**src/rtl/gpu_pkg.sv**
```systemverilog
// Shared GPU definitions: host bus cycle types, default instruction geometry and
// the opcode field location decoded by the command queue, pixel and signal generators.
package gpu_pkg;

  localparam int unsigned DEF_DATA_W      = 8;
  localparam int unsigned DEF_INSTR_BYTES = 4;

  // Classification of one host bus cycle at the rising edge.
  typedef enum logic [1:0] {
    BUS_IDLE  = 2'd0,
    BUS_WRITE = 2'd1,
    BUS_ABORT = 2'd2
  } bus_cycle_e;

  // LSB of the opcode field: the opcode is the first byte sent, i.e. the top byte.
  function automatic int unsigned opcode_lsb(input int unsigned data_w,
                                             input int unsigned instr_bytes);
    return (instr_bytes - 1) * data_w;
  endfunction

endpackage

```
**src/rtl/gpu_sync_fifo.sv**
```systemverilog
// Synchronous FIFO with occupancy count.
// Ports: i_clk/i_rst_n clock and async active-low reset; i_push/i_wdata write side;
//        i_pop read side; o_rdata always shows the head entry; o_level occupancy;
//        o_full asserted when o_level == DEPTH.
// Push while full and pop while empty are ignored.
module gpu_sync_fifo #(
  parameter int unsigned WIDTH = 32,
  parameter int unsigned DEPTH = 4
) (
  input  logic                         i_clk,
  input  logic                         i_rst_n,
  input  logic                         i_push,
  input  logic [WIDTH-1:0]             i_wdata,
  input  logic                         i_pop,
  output logic [WIDTH-1:0]             o_rdata,
  output logic [$clog2(DEPTH+1)-1:0]   o_level,
  output logic                         o_full
);

  localparam int unsigned PTR_W = $clog2(DEPTH);
  localparam int unsigned LVL_W = $clog2(DEPTH + 1);

  logic [WIDTH-1:0] mem_q [DEPTH];
  logic [WIDTH-1:0] mem_d [DEPTH];
  logic [PTR_W-1:0] wr_ptr_q, wr_ptr_d;
  logic [PTR_W-1:0] rd_ptr_q, rd_ptr_d;
  logic [LVL_W-1:0] level_q, level_d;
  logic             do_push, do_pop;

  assign o_full  = (level_q == LVL_W'(DEPTH));
  assign do_push = i_push & ~o_full;
  assign do_pop  = i_pop & (level_q != '0);

  // Pointers wrap naturally because DEPTH is a power of two.
  always_comb begin
    mem_d    = mem_q;
    wr_ptr_d = wr_ptr_q;
    rd_ptr_d = rd_ptr_q;
    level_d  = level_q;
    if (do_push) begin
      mem_d[wr_ptr_q] = i_wdata;
      wr_ptr_d        = wr_ptr_q + PTR_W'(1);
    end
    if (do_pop) begin
      rd_ptr_d = rd_ptr_q + PTR_W'(1);
    end
    case ({do_push, do_pop})
      2'b10:   level_d = level_q + LVL_W'(1);
      2'b01:   level_d = level_q - LVL_W'(1);
      default: level_d = level_q;
    endcase
  end

  always_ff @(posedge i_clk or negedge i_rst_n) begin
    if (!i_rst_n) begin
      for (int i = 0; i < int'(DEPTH); i++) mem_q[i] <= '0;
      wr_ptr_q <= '0;
      rd_ptr_q <= '0;
      level_q  <= '0;
    end else begin
      mem_q    <= mem_d;
      wr_ptr_q <= wr_ptr_d;
      rd_ptr_q <= rd_ptr_d;
      level_q  <= level_d;
    end
  end

  assign o_rdata = mem_q[rd_ptr_q];
  assign o_level = level_q;

endmodule

```
**src/rtl/gpu_cmd_queue.sv**
```systemverilog
// GPU command queue: assembles host bus bytes MSB-first into instructions and
// buffers them for the pixel/signal generators.
// Ports: i_clk/i_rst_n clock and async active-low reset;
//        i_we/i_en/i_data host bus, o_ack registered accept pulse, o_busy FIFO full;
//        i_vblank release gate; o_instruction/o_instruction_valid/i_instruction_accept
//        consumer handshake; o_level occupancy; o_overflow sticky dropped-write flag.
module gpu_cmd_queue
  import gpu_pkg::*;
#(
  parameter int unsigned DATA_W      = DEF_DATA_W,
  parameter int unsigned INSTR_BYTES = DEF_INSTR_BYTES,
  parameter int unsigned DEPTH       = 4,
  parameter bit          VBLANK_GATE = 1'b1
) (
  input  logic                            i_clk,
  input  logic                            i_rst_n,
  input  logic                            i_we,
  input  logic                            i_en,
  input  logic [DATA_W-1:0]               i_data,
  output logic                            o_ack,
  output logic                            o_busy,
  input  logic                            i_vblank,
  output logic [DATA_W*INSTR_BYTES-1:0]   o_instruction,
  output logic                            o_instruction_valid,
  input  logic                            i_instruction_accept,
  output logic [$clog2(DEPTH+1)-1:0]      o_level,
  output logic                            o_overflow
);

  localparam int unsigned INSTR_W = DATA_W * INSTR_BYTES;
  localparam int unsigned CNT_W   = (INSTR_BYTES > 1) ? $clog2(INSTR_BYTES) : 1;

  bus_cycle_e         cyc_c;
  logic [CNT_W-1:0]   cnt_q, cnt_d;
  logic [INSTR_W-1:0] asm_q, asm_d;
  logic               ack_q, ack_d;
  logic               ovf_q, ovf_d;
  logic [INSTR_W-1:0] word_c;
  logic               last_byte_c;
  logic               push_c;
  logic               pop_c;

  // Bus cycle classification.
  always_comb begin
    cyc_c = BUS_IDLE;
    if (i_en) cyc_c = i_we ? BUS_WRITE : BUS_ABORT;
  end

  assign last_byte_c = (cnt_q == CNT_W'(INSTR_BYTES - 1));

  // Current byte dropped into its slot: byte n of the instruction goes to slot INSTR_BYTES-1-n.
  always_comb begin
    word_c = asm_q;
    for (int b = 0; b < int'(INSTR_BYTES); b++) begin
      if (cnt_q == CNT_W'(int'(INSTR_BYTES) - 1 - b)) word_c[b*DATA_W +: DATA_W] = i_data;
    end
  end

  // Assembly, ack and overflow next-state.
  always_comb begin
    cnt_d  = cnt_q;
    asm_d  = asm_q;
    ack_d  = 1'b0;
    ovf_d  = ovf_q;
    push_c = 1'b0;
    case (cyc_c)
      BUS_WRITE: begin
        if (o_busy) begin
          ovf_d = 1'b1;
        end else begin
          ack_d = 1'b1;
          if (last_byte_c) begin
            push_c = 1'b1;
            cnt_d  = '0;
            asm_d  = '0;
          end else begin
            cnt_d = cnt_q + CNT_W'(1);
            asm_d = word_c;
          end
        end
      end
      BUS_ABORT: begin
        cnt_d = '0;
        asm_d = '0;
        ovf_d = 1'b0;
        ack_d = 1'b1;
      end
      default: ;
    endcase
  end

  always_ff @(posedge i_clk or negedge i_rst_n) begin
    if (!i_rst_n) begin
      cnt_q <= '0;
      asm_q <= '0;
      ack_q <= 1'b0;
      ovf_q <= 1'b0;
    end else begin
      cnt_q <= cnt_d;
      asm_q <= asm_d;
      ack_q <= ack_d;
      ovf_q <= ovf_d;
    end
  end

  // Head is releasable only when occupied and, if gated, during vertical blanking.
  assign o_instruction_valid = (o_level != '0) && (!VBLANK_GATE || i_vblank);
  assign pop_c               = o_instruction_valid & i_instruction_accept;

  gpu_sync_fifo #(
    .WIDTH (INSTR_W),
    .DEPTH (DEPTH)
  ) u_fifo (
    .i_clk   (i_clk),
    .i_rst_n (i_rst_n),
    .i_push  (push_c),
    .i_wdata (word_c),
    .i_pop   (pop_c),
    .o_rdata (o_instruction),
    .o_level (o_level),
    .o_full  (o_busy)
  );

  assign o_ack      = ack_q;
  assign o_overflow = ovf_q;

endmodule
```
**config.mk**
```make
export PLATFORM = asap7
export DESIGN_NAME = gpu_cmd_queue
export DESIGN_NICKNAME = d
export VERILOG_FILES = /design/src/rtl/gpu_pkg.sv /design/src/rtl/gpu_sync_fifo.sv /design/src/rtl/gpu_cmd_queue.sv
export SDC_FILE = /design/constraint.sdc
export NUM_CORES = 1
export LEC_CHECK = 0
export BUFFER_PORTS_ARGS = -buffer_cell BUFx3_ASAP7_75t_R
export CORE_MARGIN = 2
export CORE_UTILIZATION = 43
export CORNER = TC
export DETAILED_ROUTE_END_ITERATION = 8
export PLACE_DENSITY_LB_ADDON = 0.25
export SYNTH_ARGS = -nofsm -noshare
export SYNTH_HDL_FRONTEND = slang
export SYNTH_HIERARCHICAL = 1
export SYNTH_MINIMUM_KEEP_SIZE = 0
export SYNTH_SLANG_ARGS = --single-unit
```
**constraint.sdc**
```tcl
# times in ps, capacitances in fF
create_clock -name i_clk -period 420 [get_ports i_clk]
set_clock_uncertainty 20 [all_clocks]
set_input_delay 84 -clock i_clk [delete_from_list [all_inputs] [get_ports i_clk]]
set_output_delay 84 -clock i_clk [all_outputs]
set_load 1 [all_outputs]
```
After elaboration in Yosys (flattened, before gate mapping)
Cells that the tools add are included.

word-level totals
  flip-flop bits (word level) = 171
  input bits = 14
  output and inout port bits = 39
  logic and storage cells = 69

operators by class
  add/subtract/negate cells = 5
  $lt $le $gt $ge = 3
  equality and inequality tests = 10
  mux-type cells = 26
  bitwise operators = 6
  reductions and logical operators = 8

operators by type and width
  operator               count
  $mux W32               5
  $bwmux W128            1
  $bmux W32 S2           1
  $demux W32 S2          1
  $pmux W32 S2           1
  $mux W8                4
  $eq A2 B2 Y1 const B   4
  $mux W2                4
  $add A2 B1 Y2 const B  3
  $eq A2 B1 Y1 const B   3
  $ge A3 B3 Y1 const B   2
  $not A2 Y3             2
  $pmux W3 S2            1
  $mux W1                5
  $pmux W1 S2            2
  $pmux W2 S2            1
  $reduce_and A2 Y1      2
  $reduce_bool A2 Y1     2
  $add A3 B1 Y3 const B  1
  $and A1 B1 Y1          3
  $eq A3 B3 Y1 const B   1
  $lt A3 B1 Y1 const B   1
  $reduce_bool A3 Y1     1
  $sub A3 B1 Y3 const B  1
  other kinds (5)        6

Logic depth before layout (Yosys ltp)
Gate-level depths: netlist of run 1.

  depth after elaboration = 7
  depth in mapped cells = 11

Modules after synthesis
Netlist of run 1, hierarchy kept.

modules (own cells, without submodules)
  module         times used  cells each  area an instance (um^2)  seq. area each (um^2)
  gpu_sync_fifo  1           673         102.658                  51.176
  gpu_cmd_queue  1           210         28.985                   13.647

Worst setup path after synthesis of run 1
OpenSTA, ideal clock, no wires.

  path type = register to register
  start point = reg u_fifo.level_q[0] (netlist: u_fifo/o_level[0])
  end point = reg u_fifo/mem_q[107] (netlist name)
  arrival = 361.1 ps
  required time = 381.2 ps
  slack = 20.1 ps
  cell stages (with the launch flop) = 11
  path buffers = 3
  path through = DFFASRHQNx1 > NAND2x2 > NOR2x1 > INVx1 > BUFx2 > AND3x1 > AND2x2 > OA211x2 > BUFx12f > BUFx3 > AO21x2

on the way
  longest elaborated chain between the ends = 4
  elaborated cells on any way between the ends = 5

RTL lines
  item                    line                 source
  start, declared         gpu_sync_fifo.sv:27  logic [LVL_W-1:0] level_q, level_d;
  start signal, assigned  gpu_sync_fifo.sv:64  level_q <= level_d;
  $eq A3 B3 Y1            gpu_sync_fifo.sv:30  assign o_full = (level_q == LVL_W'(DEPTH));
  via o_busy              gpu_cmd_queue.sv:21  output logic o_busy,
  $mux W1                 gpu_cmd_queue.sv:68  if (o_busy) begin
  $mux W1                 gpu_cmd_queue.sv:66  case (cyc_c)
  via push_c              gpu_cmd_queue.sv:40  logic push_c;
  $and A1 B1 Y1           gpu_sync_fifo.sv:31  assign do_push = i_push & ~o_full;
  end signal, assigned    gpu_sync_fifo.sv:61  mem_q <= mem_d;
  end, declared           gpu_sync_fifo.sv:23  logic [WIDTH-1:0] mem_q [DEPTH];

The timed path passes the listed nets, and every way through them passes these cells.
A chain may end at the register's enable or synchronous reset.

Final worst setup path of run 1
  start point = reg u_fifo.rd_ptr_q[0]
  end point = out o_instruction[14]

on the way
  longest elaborated chain between the ends = 4

RTL lines
  item                                          line                 source
  start, declared                               gpu_sync_fifo.sv:26  logic [PTR_W-1:0] rd_ptr_q, rd_ptr_d;
  start signal, assigned                        gpu_sync_fifo.sv:63  rd_ptr_q <= rd_ptr_d;
  $not A2 Y3 (implied by the code)              gpu_sync_fifo.sv:68  assign o_rdata = mem_q[rd_ptr_q];
  $bmux W32 S2                                  gpu_sync_fifo.sv:68
  $mux W32 (implied by the code) (2 in series)  gpu_sync_fifo.sv:68
  end, declared                                 gpu_cmd_queue.sv:23  output logic [DATA_W*INSTR_BYTES-1:0] o_instruction,

Every way passes these cells. The select of a mux whose other input is x is not followed.

==> results of run 1 <==
==> flip-flops by register name (all words and copies together), names as in the netlist <==
register,flops
o_overflow,1
u_fifo/mem_q,128
o_ack,1
u_fifo/wr_ptr_q,2
u_fifo/rd_ptr_q,2
asm_q,32
cnt_q,2
u_fifo/o_level,3
==> critical path, cell delays in order (launching register included) <==
cell,delay [ps]
DFFASRHQNx1,59
BUFx6f,23
BUFx10,27
NAND2x1,14
OA211x2,37
AO21x1,23
BUFx3,18
==> per-layer routing <==
| metal | up-vias | global-route usage, % | part of all wire, % |
|---|---|---|---|
| M7 | - | 0 | 0 |
| M6 | 0 | 0 | 0 |
| M5 | 0 | 1.45 | 1.7 |
| M4 | 43 | 1.75 | 9.6 |
| M3 | 501 | 14.2 | 48 |
| M2 | 4995 | 18.0 | 41 |
| M1 | 3225 | - | - |
==> cell type report <==
class                           instances  area (sq um)  area share [%]
Clock buffer                           22          4.26            2.86
Clock inverter                         10         0.962           0.647
Inverter                               72          3.18            2.14
Multi-Input combinational cell        575          56.1            37.7
Sequential cell                       171          64.8            43.6
Tap cell                              128          3.73            2.51
Tie cell                              171          7.48            5.03
Timing Repair Buffer                   81          8.31            5.58
==> cell families after synthesis <==
logic type	count (synthesis)
other cells	2
flops	171
simple gates	267
xor+xnor	7
buf+inv	135
compound gates	301
==> final timing paths <==
check	to
max	o_instruction[14]
min reg2reg	asm_q[2]
min	asm_q[15]
max reg2reg	u_fifo/mem_q[56]
max in group asynchronous	u_fifo/mem_q[71]
min in group asynchronous	u_fifo/mem_q[17]
==> report_power, final <==
group | leakage (nW) | switching [mW] | internal [mW]
registers | 30.4 | 0.0781 | 0.546
clock network | 7.50 | 0.193 | 0.221
logic | 79.1 | 0.199 | 0.255
==> timing repair <==
| item | 4_1_cts | 5_1_grt |
|---|---|---|
| hold buffers | 0 | 2 |
| setup buffers | 1 | 0 |
| endpoints found under the hold margin | 0 | 21 |
| setup endpoints to repair | 32 | 24 |
| gates resized for setup | 7 | 5 |
| gates cloned | 0 | 0 |
==> stage by stage <==
stage | instance area, sq um | utilization [%]
2_1_floorplan | 139 | -
3_3_place_gp | 143 | 47.3
3_5_place_dp | 143 | 47.3
4_1_cts | 148 | 49.1
5_1_grt | 149 | 49.4
6_report | 149 | 49.4
==> cell usage in the layout (no fill, tap or decap), types with 3 or more instances in the layout <==
cell type / Yosys / layout
AND2x2: 40 / 40
AND3x1: 49 / 49
AND4x1: 8 / 8
AO21x1: 90 / 90
AO21x2: 106 / 106
AO221x2: 8 / 8
AO32x1: 16 / 16
AOI21x1: 33 / 33
BUFx10: 0 / 23
BUFx2: 24 / 3
BUFx3: 22 / 64
BUFx4: 0 / 3
BUFx6f: 2 / 9
DFFASRHQNx1: 171 / 171
INVx1: 70 / 70
INVx5: 0 / 4
NAND2x1: 35 / 35
NOR2x1: 122 / 122
OA211x2: 37 / 37
OA21x2: 8 / 8
OR2x2: 3 / 3
OR3x1: 5 / 5
TIEHIx1: 2 / 171
XNOR2x2: 5 / 5
==> results_dict.tcl, run 1 <==
set metrics [dict create \
    fin_crit_ps 413 \
    dpl.cell_count 1194 \
    synth_comb_area_leader "compound AO/OA/AOI/OAI gates" \
    reg2reg_depth 9 \
    ys_types 32 \
    synth_fa_ha_area_share_pct 0 \
    drtPass1Iterations 4 \
    finalHoldViolCount 0 \
    cp.arrival_ps 309 \
    hold_start "i_data[7]" \
    syn-cell-area_sq_um 132 \
    leakagePower_nw 117 \
    r2r-start "u_fifo/o_level[0]" \
    wl_per_cell_um 2.24 \
    clock_latency_ps 87 \
    synth_top_area_share_pct 49.2 \
    cp_max_fo 37 \
    hp-class "in2reg" \
    fp.coreArea_sq_um 301 \
    synth-seq-cells 171 \
    path_class "reg2out" \
    via_per_inst 7.13 \
    setup_ws_ps 7.36 \
    powerDensity_nw_per_um2 10000 \
    dieArea_sq_um 462 \
    grt_pass1_vias 7730 \
    cp-end-kind "output pin" \
    peakVddDrop_uv 3280 \
    setup_tns_ps 0 \
    htreeDepth 4 \
    maxSlewHeadroom_pct 42.5 \
    synthMostInstantiatedCell "DFFASRHQNx1" \
    nets 1103 \
    ys.flop_type "DFFASRHQNx1" \
    syn2layout_area_growth_pct 13.1 \
    die_w_um 21.5 \
    grt_max_degree 136 \
    critPathRequiredTime_ps 316 \
    overflow 0 \
    worst_hold_slack_ps 11.1 \
    rsz0062_at_grt "yes" \
    drv_slew 0 \
    max_freq_ghz 2.42 \
    ctsRootBufferMaster "BUFx4" \
    setup-violations-final 0 \
    ff2ff_setup_slack_ps 23 \
    worst_pin_slew_ps 184 \
    fillers 1570 \
    avgSynthCellArea_sq_um 0.149 \
    max_cap_viol_count 0 \
    pre_cts_ws_ps 34.9 \
    power_mw 1.49 \
    instances_no_fill 1230 \
    holdPathStages 2 \
    netlist_instances 883 \
    cts_max_path_buffers 2 \
    dp_hpwl_um 1790 \
    routed_wirelength_um 2750 \
    routed-wl-m4_um 264 \
    synth_common_cells "DFFASRHQNx1, NOR2x1, AO21x2" \
    start_util_pct 43.7 \
    synth_xor_xnor_area_share_pct 0.853 \
    cts_tree "built" \
    routed-wl-m3_um 1320 \
    worstSetupStartpointType "flop" \
    rows 64 \
    vias 8764 \
    grt_pass1_wl_um 4270 \
    fin_crit_sh_pct 98.2 \
    clkTransAtPathRegs_ps 19 \
    drc 0 \
    synth_simple_gate_area_share_pct 18.0 \
    cts_sinks 171 \
    synth-warning-count 33 \
    m2_length_um 1120 \
    status "completed" \
    grt_use_total_pct 7.25 \
    crit_start "u_fifo/rd_ptr_q[0]" \
    synth_compound_area_share_pct 23.7 \
    n_antenna_cell 0 \
    synthTopCellsByArea "DFFASRHQNx1, AO21x2, NOR2x1, AO21x1, OA211x2" \
    drive_gt1_share_pct 29.9 \
    io-pin-count 53 \
    globalplace.congestion 0.546 \
    yosys.area.top_type "DFFASRHQNx1" \
    ant_nets 0 \
    die_h_um 21.5 \
    numCtsBuffers 17 \
    drt-initial-drc-count 256 \
    port_buffers 52 \
    postSynth.asyncResetShare_pct 100 \
    ys_seq_area_share_pct 49.2 \
]
Note: power is estimated with default switching activity, not from simulation.
==> run 2, diff against run 1 <==
--- a/config.mk
+++ b/config.mk
@@ -6,9 +6,12 @@
 export NUM_CORES = 1
 export LEC_CHECK = 0
 export BUFFER_PORTS_ARGS = -buffer_cell BUFx3_ASAP7_75t_R
+export CELL_PAD_IN_SITES_DETAIL_PLACEMENT = 0
+export CELL_PAD_IN_SITES_GLOBAL_PLACEMENT = 2
 export CORE_MARGIN = 2
 export CORE_UTILIZATION = 43
 export CORNER = TC
+export CTS_CLUSTER_DIAMETER = 5
 export DETAILED_ROUTE_END_ITERATION = 8
 export PLACE_DENSITY_LB_ADDON = 0.25
 export SYNTH_ARGS = -nofsm -noshare
@@ -16,3 +19,4 @@
 export SYNTH_HIERARCHICAL = 1
 export SYNTH_MINIMUM_KEEP_SIZE = 0
 export SYNTH_SLANG_ARGS = --single-unit
+export TNS_END_PERCENT = 100
==> run 2 against run 1 <==
Effect of this change:
- flip-flop and latch count did not move
- largest cell class unchanged
- wire length rose by 8.1%
- register-to-register slack got worse by 5 ps
- fmax rose by 1.1%
- via count rose by 2.2%
- sequential share of layout area fell by 0.79 points
- die area did not move
- sequential power barely moved
- global-route usage rose by 0.43 points
- combinational power barely moved
- critical path type unchanged
- non-clock buffer count rose by 13
- first-iteration DRC count fell by 13%
==> results_dict.tcl, run 2 (synthesized netlist as in run 1, its figures left out) <==
set metrics [dict create \
    powerDensity_nw_per_um2 9750 \
    crit_start "u_fifo/rd_ptr_q[0]" \
    leakagePower_nw 124 \
    placed_cell_area_sq_um 142 \
    cts_max_path_buffers 2 \
    worstSetupStartpointType "flop" \
    globalplace.congestion 0.541 \
    port_buffers 52 \
    fin_crit_sh_pct 97.2 \
    status "completed" \
    wl_per_cell_um 2.39 \
    overflow 0 \
    fin_area_sq_um 152 \
    vias 8954 \
    drive_gt1_share_pct 31.8 \
    setup-violations-final 0 \
    syn2layout_area_growth_pct 15.2 \
    maxSlewHeadroom_pct 33.6 \
    max_cap_viol_count 0 \
    final_cell_mix "DFFASRHQNx1, TIEHIx1, NOR2x1, AO21x2, AO21x1" \
    grt_pass1_wl_um 4470 \
    worst_pin_slew_ps 213 \
    hp-class "in2reg" \
    hold_start "i_data[0]" \
    cp.arrival_ps 304 \
    rows 64 \
    max_stage_delay_ps 59 \
    io-pin-count 53 \
    drv_slew 0 \
    power_mw 1.48 \
    dp_hpwl_um 1810 \
    die_h_um 21.5 \
    ctsRootBufferMaster "BUFx4" \
    nets 1116 \
    fp.coreArea_sq_um 301 \
    dieArea_sq_um 462 \
    path_class "reg2out" \
    n_antenna_cell 0 \
    cts_tree "built" \
    max_freq_ghz 2.45 \
    routed_wirelength_um 2980 \
    largest_register "u_fifo/mem_q" \
    numCtsBuffers 17 \
    clkTransAtPathRegs_ps 19 \
    drt-initial-drc-count 222 \
    cp-end-kind "output pin" \
    finalHoldViolCount 0 \
    grt_pass1_vias 7752 \
    fin_crit_ps 408 \
    path_cells "BUFx6f, BUFx6f, BUFx10, NAND2x1, OA211x2, AO21x1, BUFx3" \
    htreeDepth 4 \
    cp_max_fo 12 \
    largest_reg_flops 128 \
    start_util_pct 43.7 \
    peakVddDrop_uv 2770 \
    drtPass1Iterations 4 \
    cts_sinks 171 \
    cp_common_cell "BUFx6f" \
    via_per_inst 7.20 \
    grt_max_degree 65 \
    crit_slowest_cell "DFFASRHQNx1" \
    drc 0 \
    grt_use_total_pct 7.68 \
    r2r-start "u_fifo/o_level[0]" \
    rsz0062_at_grt "yes" \
    clock_latency_ps 87 \
    critPathRequiredTime_ps 316 \
    die_w_um 21.5 \
    ant_nets 0 \
]
[run 2: cell types whose count changed in the layout (fill, tap and decap cells not counted), moves of 2 or more]
cell,change
NAND2x2,+2
NAND2x1,-2
INVx4,+2
BUFx8,+2
BUFx3,+7
BUFx2,+2
AND2x4,+5
AND2x2,-5
NOR2x2,+8
NOR2x1,-8
BUFx16f,+3
BUFx10,-3
[run 2: report_power, final]
group | internal, mW | switching (mW) | total [mW]
registers | 0.546 | 0.0798 | 0.625
clock network | 0.203 | 0.195 | 0.398
logic | 0.258 | 0.197 | 0.455
total | 1.01 | 0.471 | 1.48
[run 2: worst paths after layout]
kind	cells past startpoint	slack (ps)	to
worst max-delay path	7	12	o_instruction[2]
worst min-delay path	2	9	asm_q[8]
worst max register to register	9	18	u_fifo/mem_q[112]
worst min register to register	1	42	asm_q[2]
max in group asynchronous	4	252	u_fifo/mem_q[37]
min in group asynchronous	3	18	u_fifo/mem_q[36]
[run 2: final cells by class]
class,instances,area (sq um)
fillers,1592,150
flip-flops and latches,171,64.8
multi-input cells,575,57.1
repair buffers,94,10.3
tie cells,171,7.48
clock buffers,21,3.89
well taps,128,3.73
inverters,72,3.22
clock inverters,11,1.06
[run 2: what timing repair did]
action                                  CTS  global route
hold endpoints to repair                 28             2
endpoints found under the setup margin   32           104
gates cloned                              1             4
hold buffers                              1             2
gates resized for setup                   8            25
pin swaps                                 0             9
setup buffers                             3             9
[run 2: metrics by stage]
stage | setup slack [ps] | hold WS, ps | instances | util (%) | TNS, ps
floorplan | 20.1 | 39.9 | 1052 | - | 0
CTS | 3.29 | 1.45 | 1228 | 49.3 | 0
finish | 11.7 | 8.73 | 1243 | 50.3 | 0
detailed placement | 19.5 | 41.8 | 1191 | 47.3 | 0
global placement | 23.7 | 41.9 | 1191 | 47.3 | 0
global route | -2.28 | 4.00 | 1243 | 50.3 | -11.9
[run 2: critical path, delay by kind of cell, from the launching register on]
| kind | cells | cell delay (ps) |
|---|---|---|
| flops | 1 | 59 |
| compound gates | 2 | 59 |
| simple gates | 1 | 9 |
| buf+inv | 4 | 88 |
[run 2: layer usage]
layer  global-route usage [%]  wire, um  vias to the layer above  part of all wire, %
M7                          0         0                        -                    0
M6                          0         0                        0                    0
M5                       1.13        31                        0                  1.0
M4                       2.26       261                       39                  8.8
M3                       15.1      1430                      478                   48
M2                       19.0      1260                     5186                   42
M1                          -         -                     3251                    -
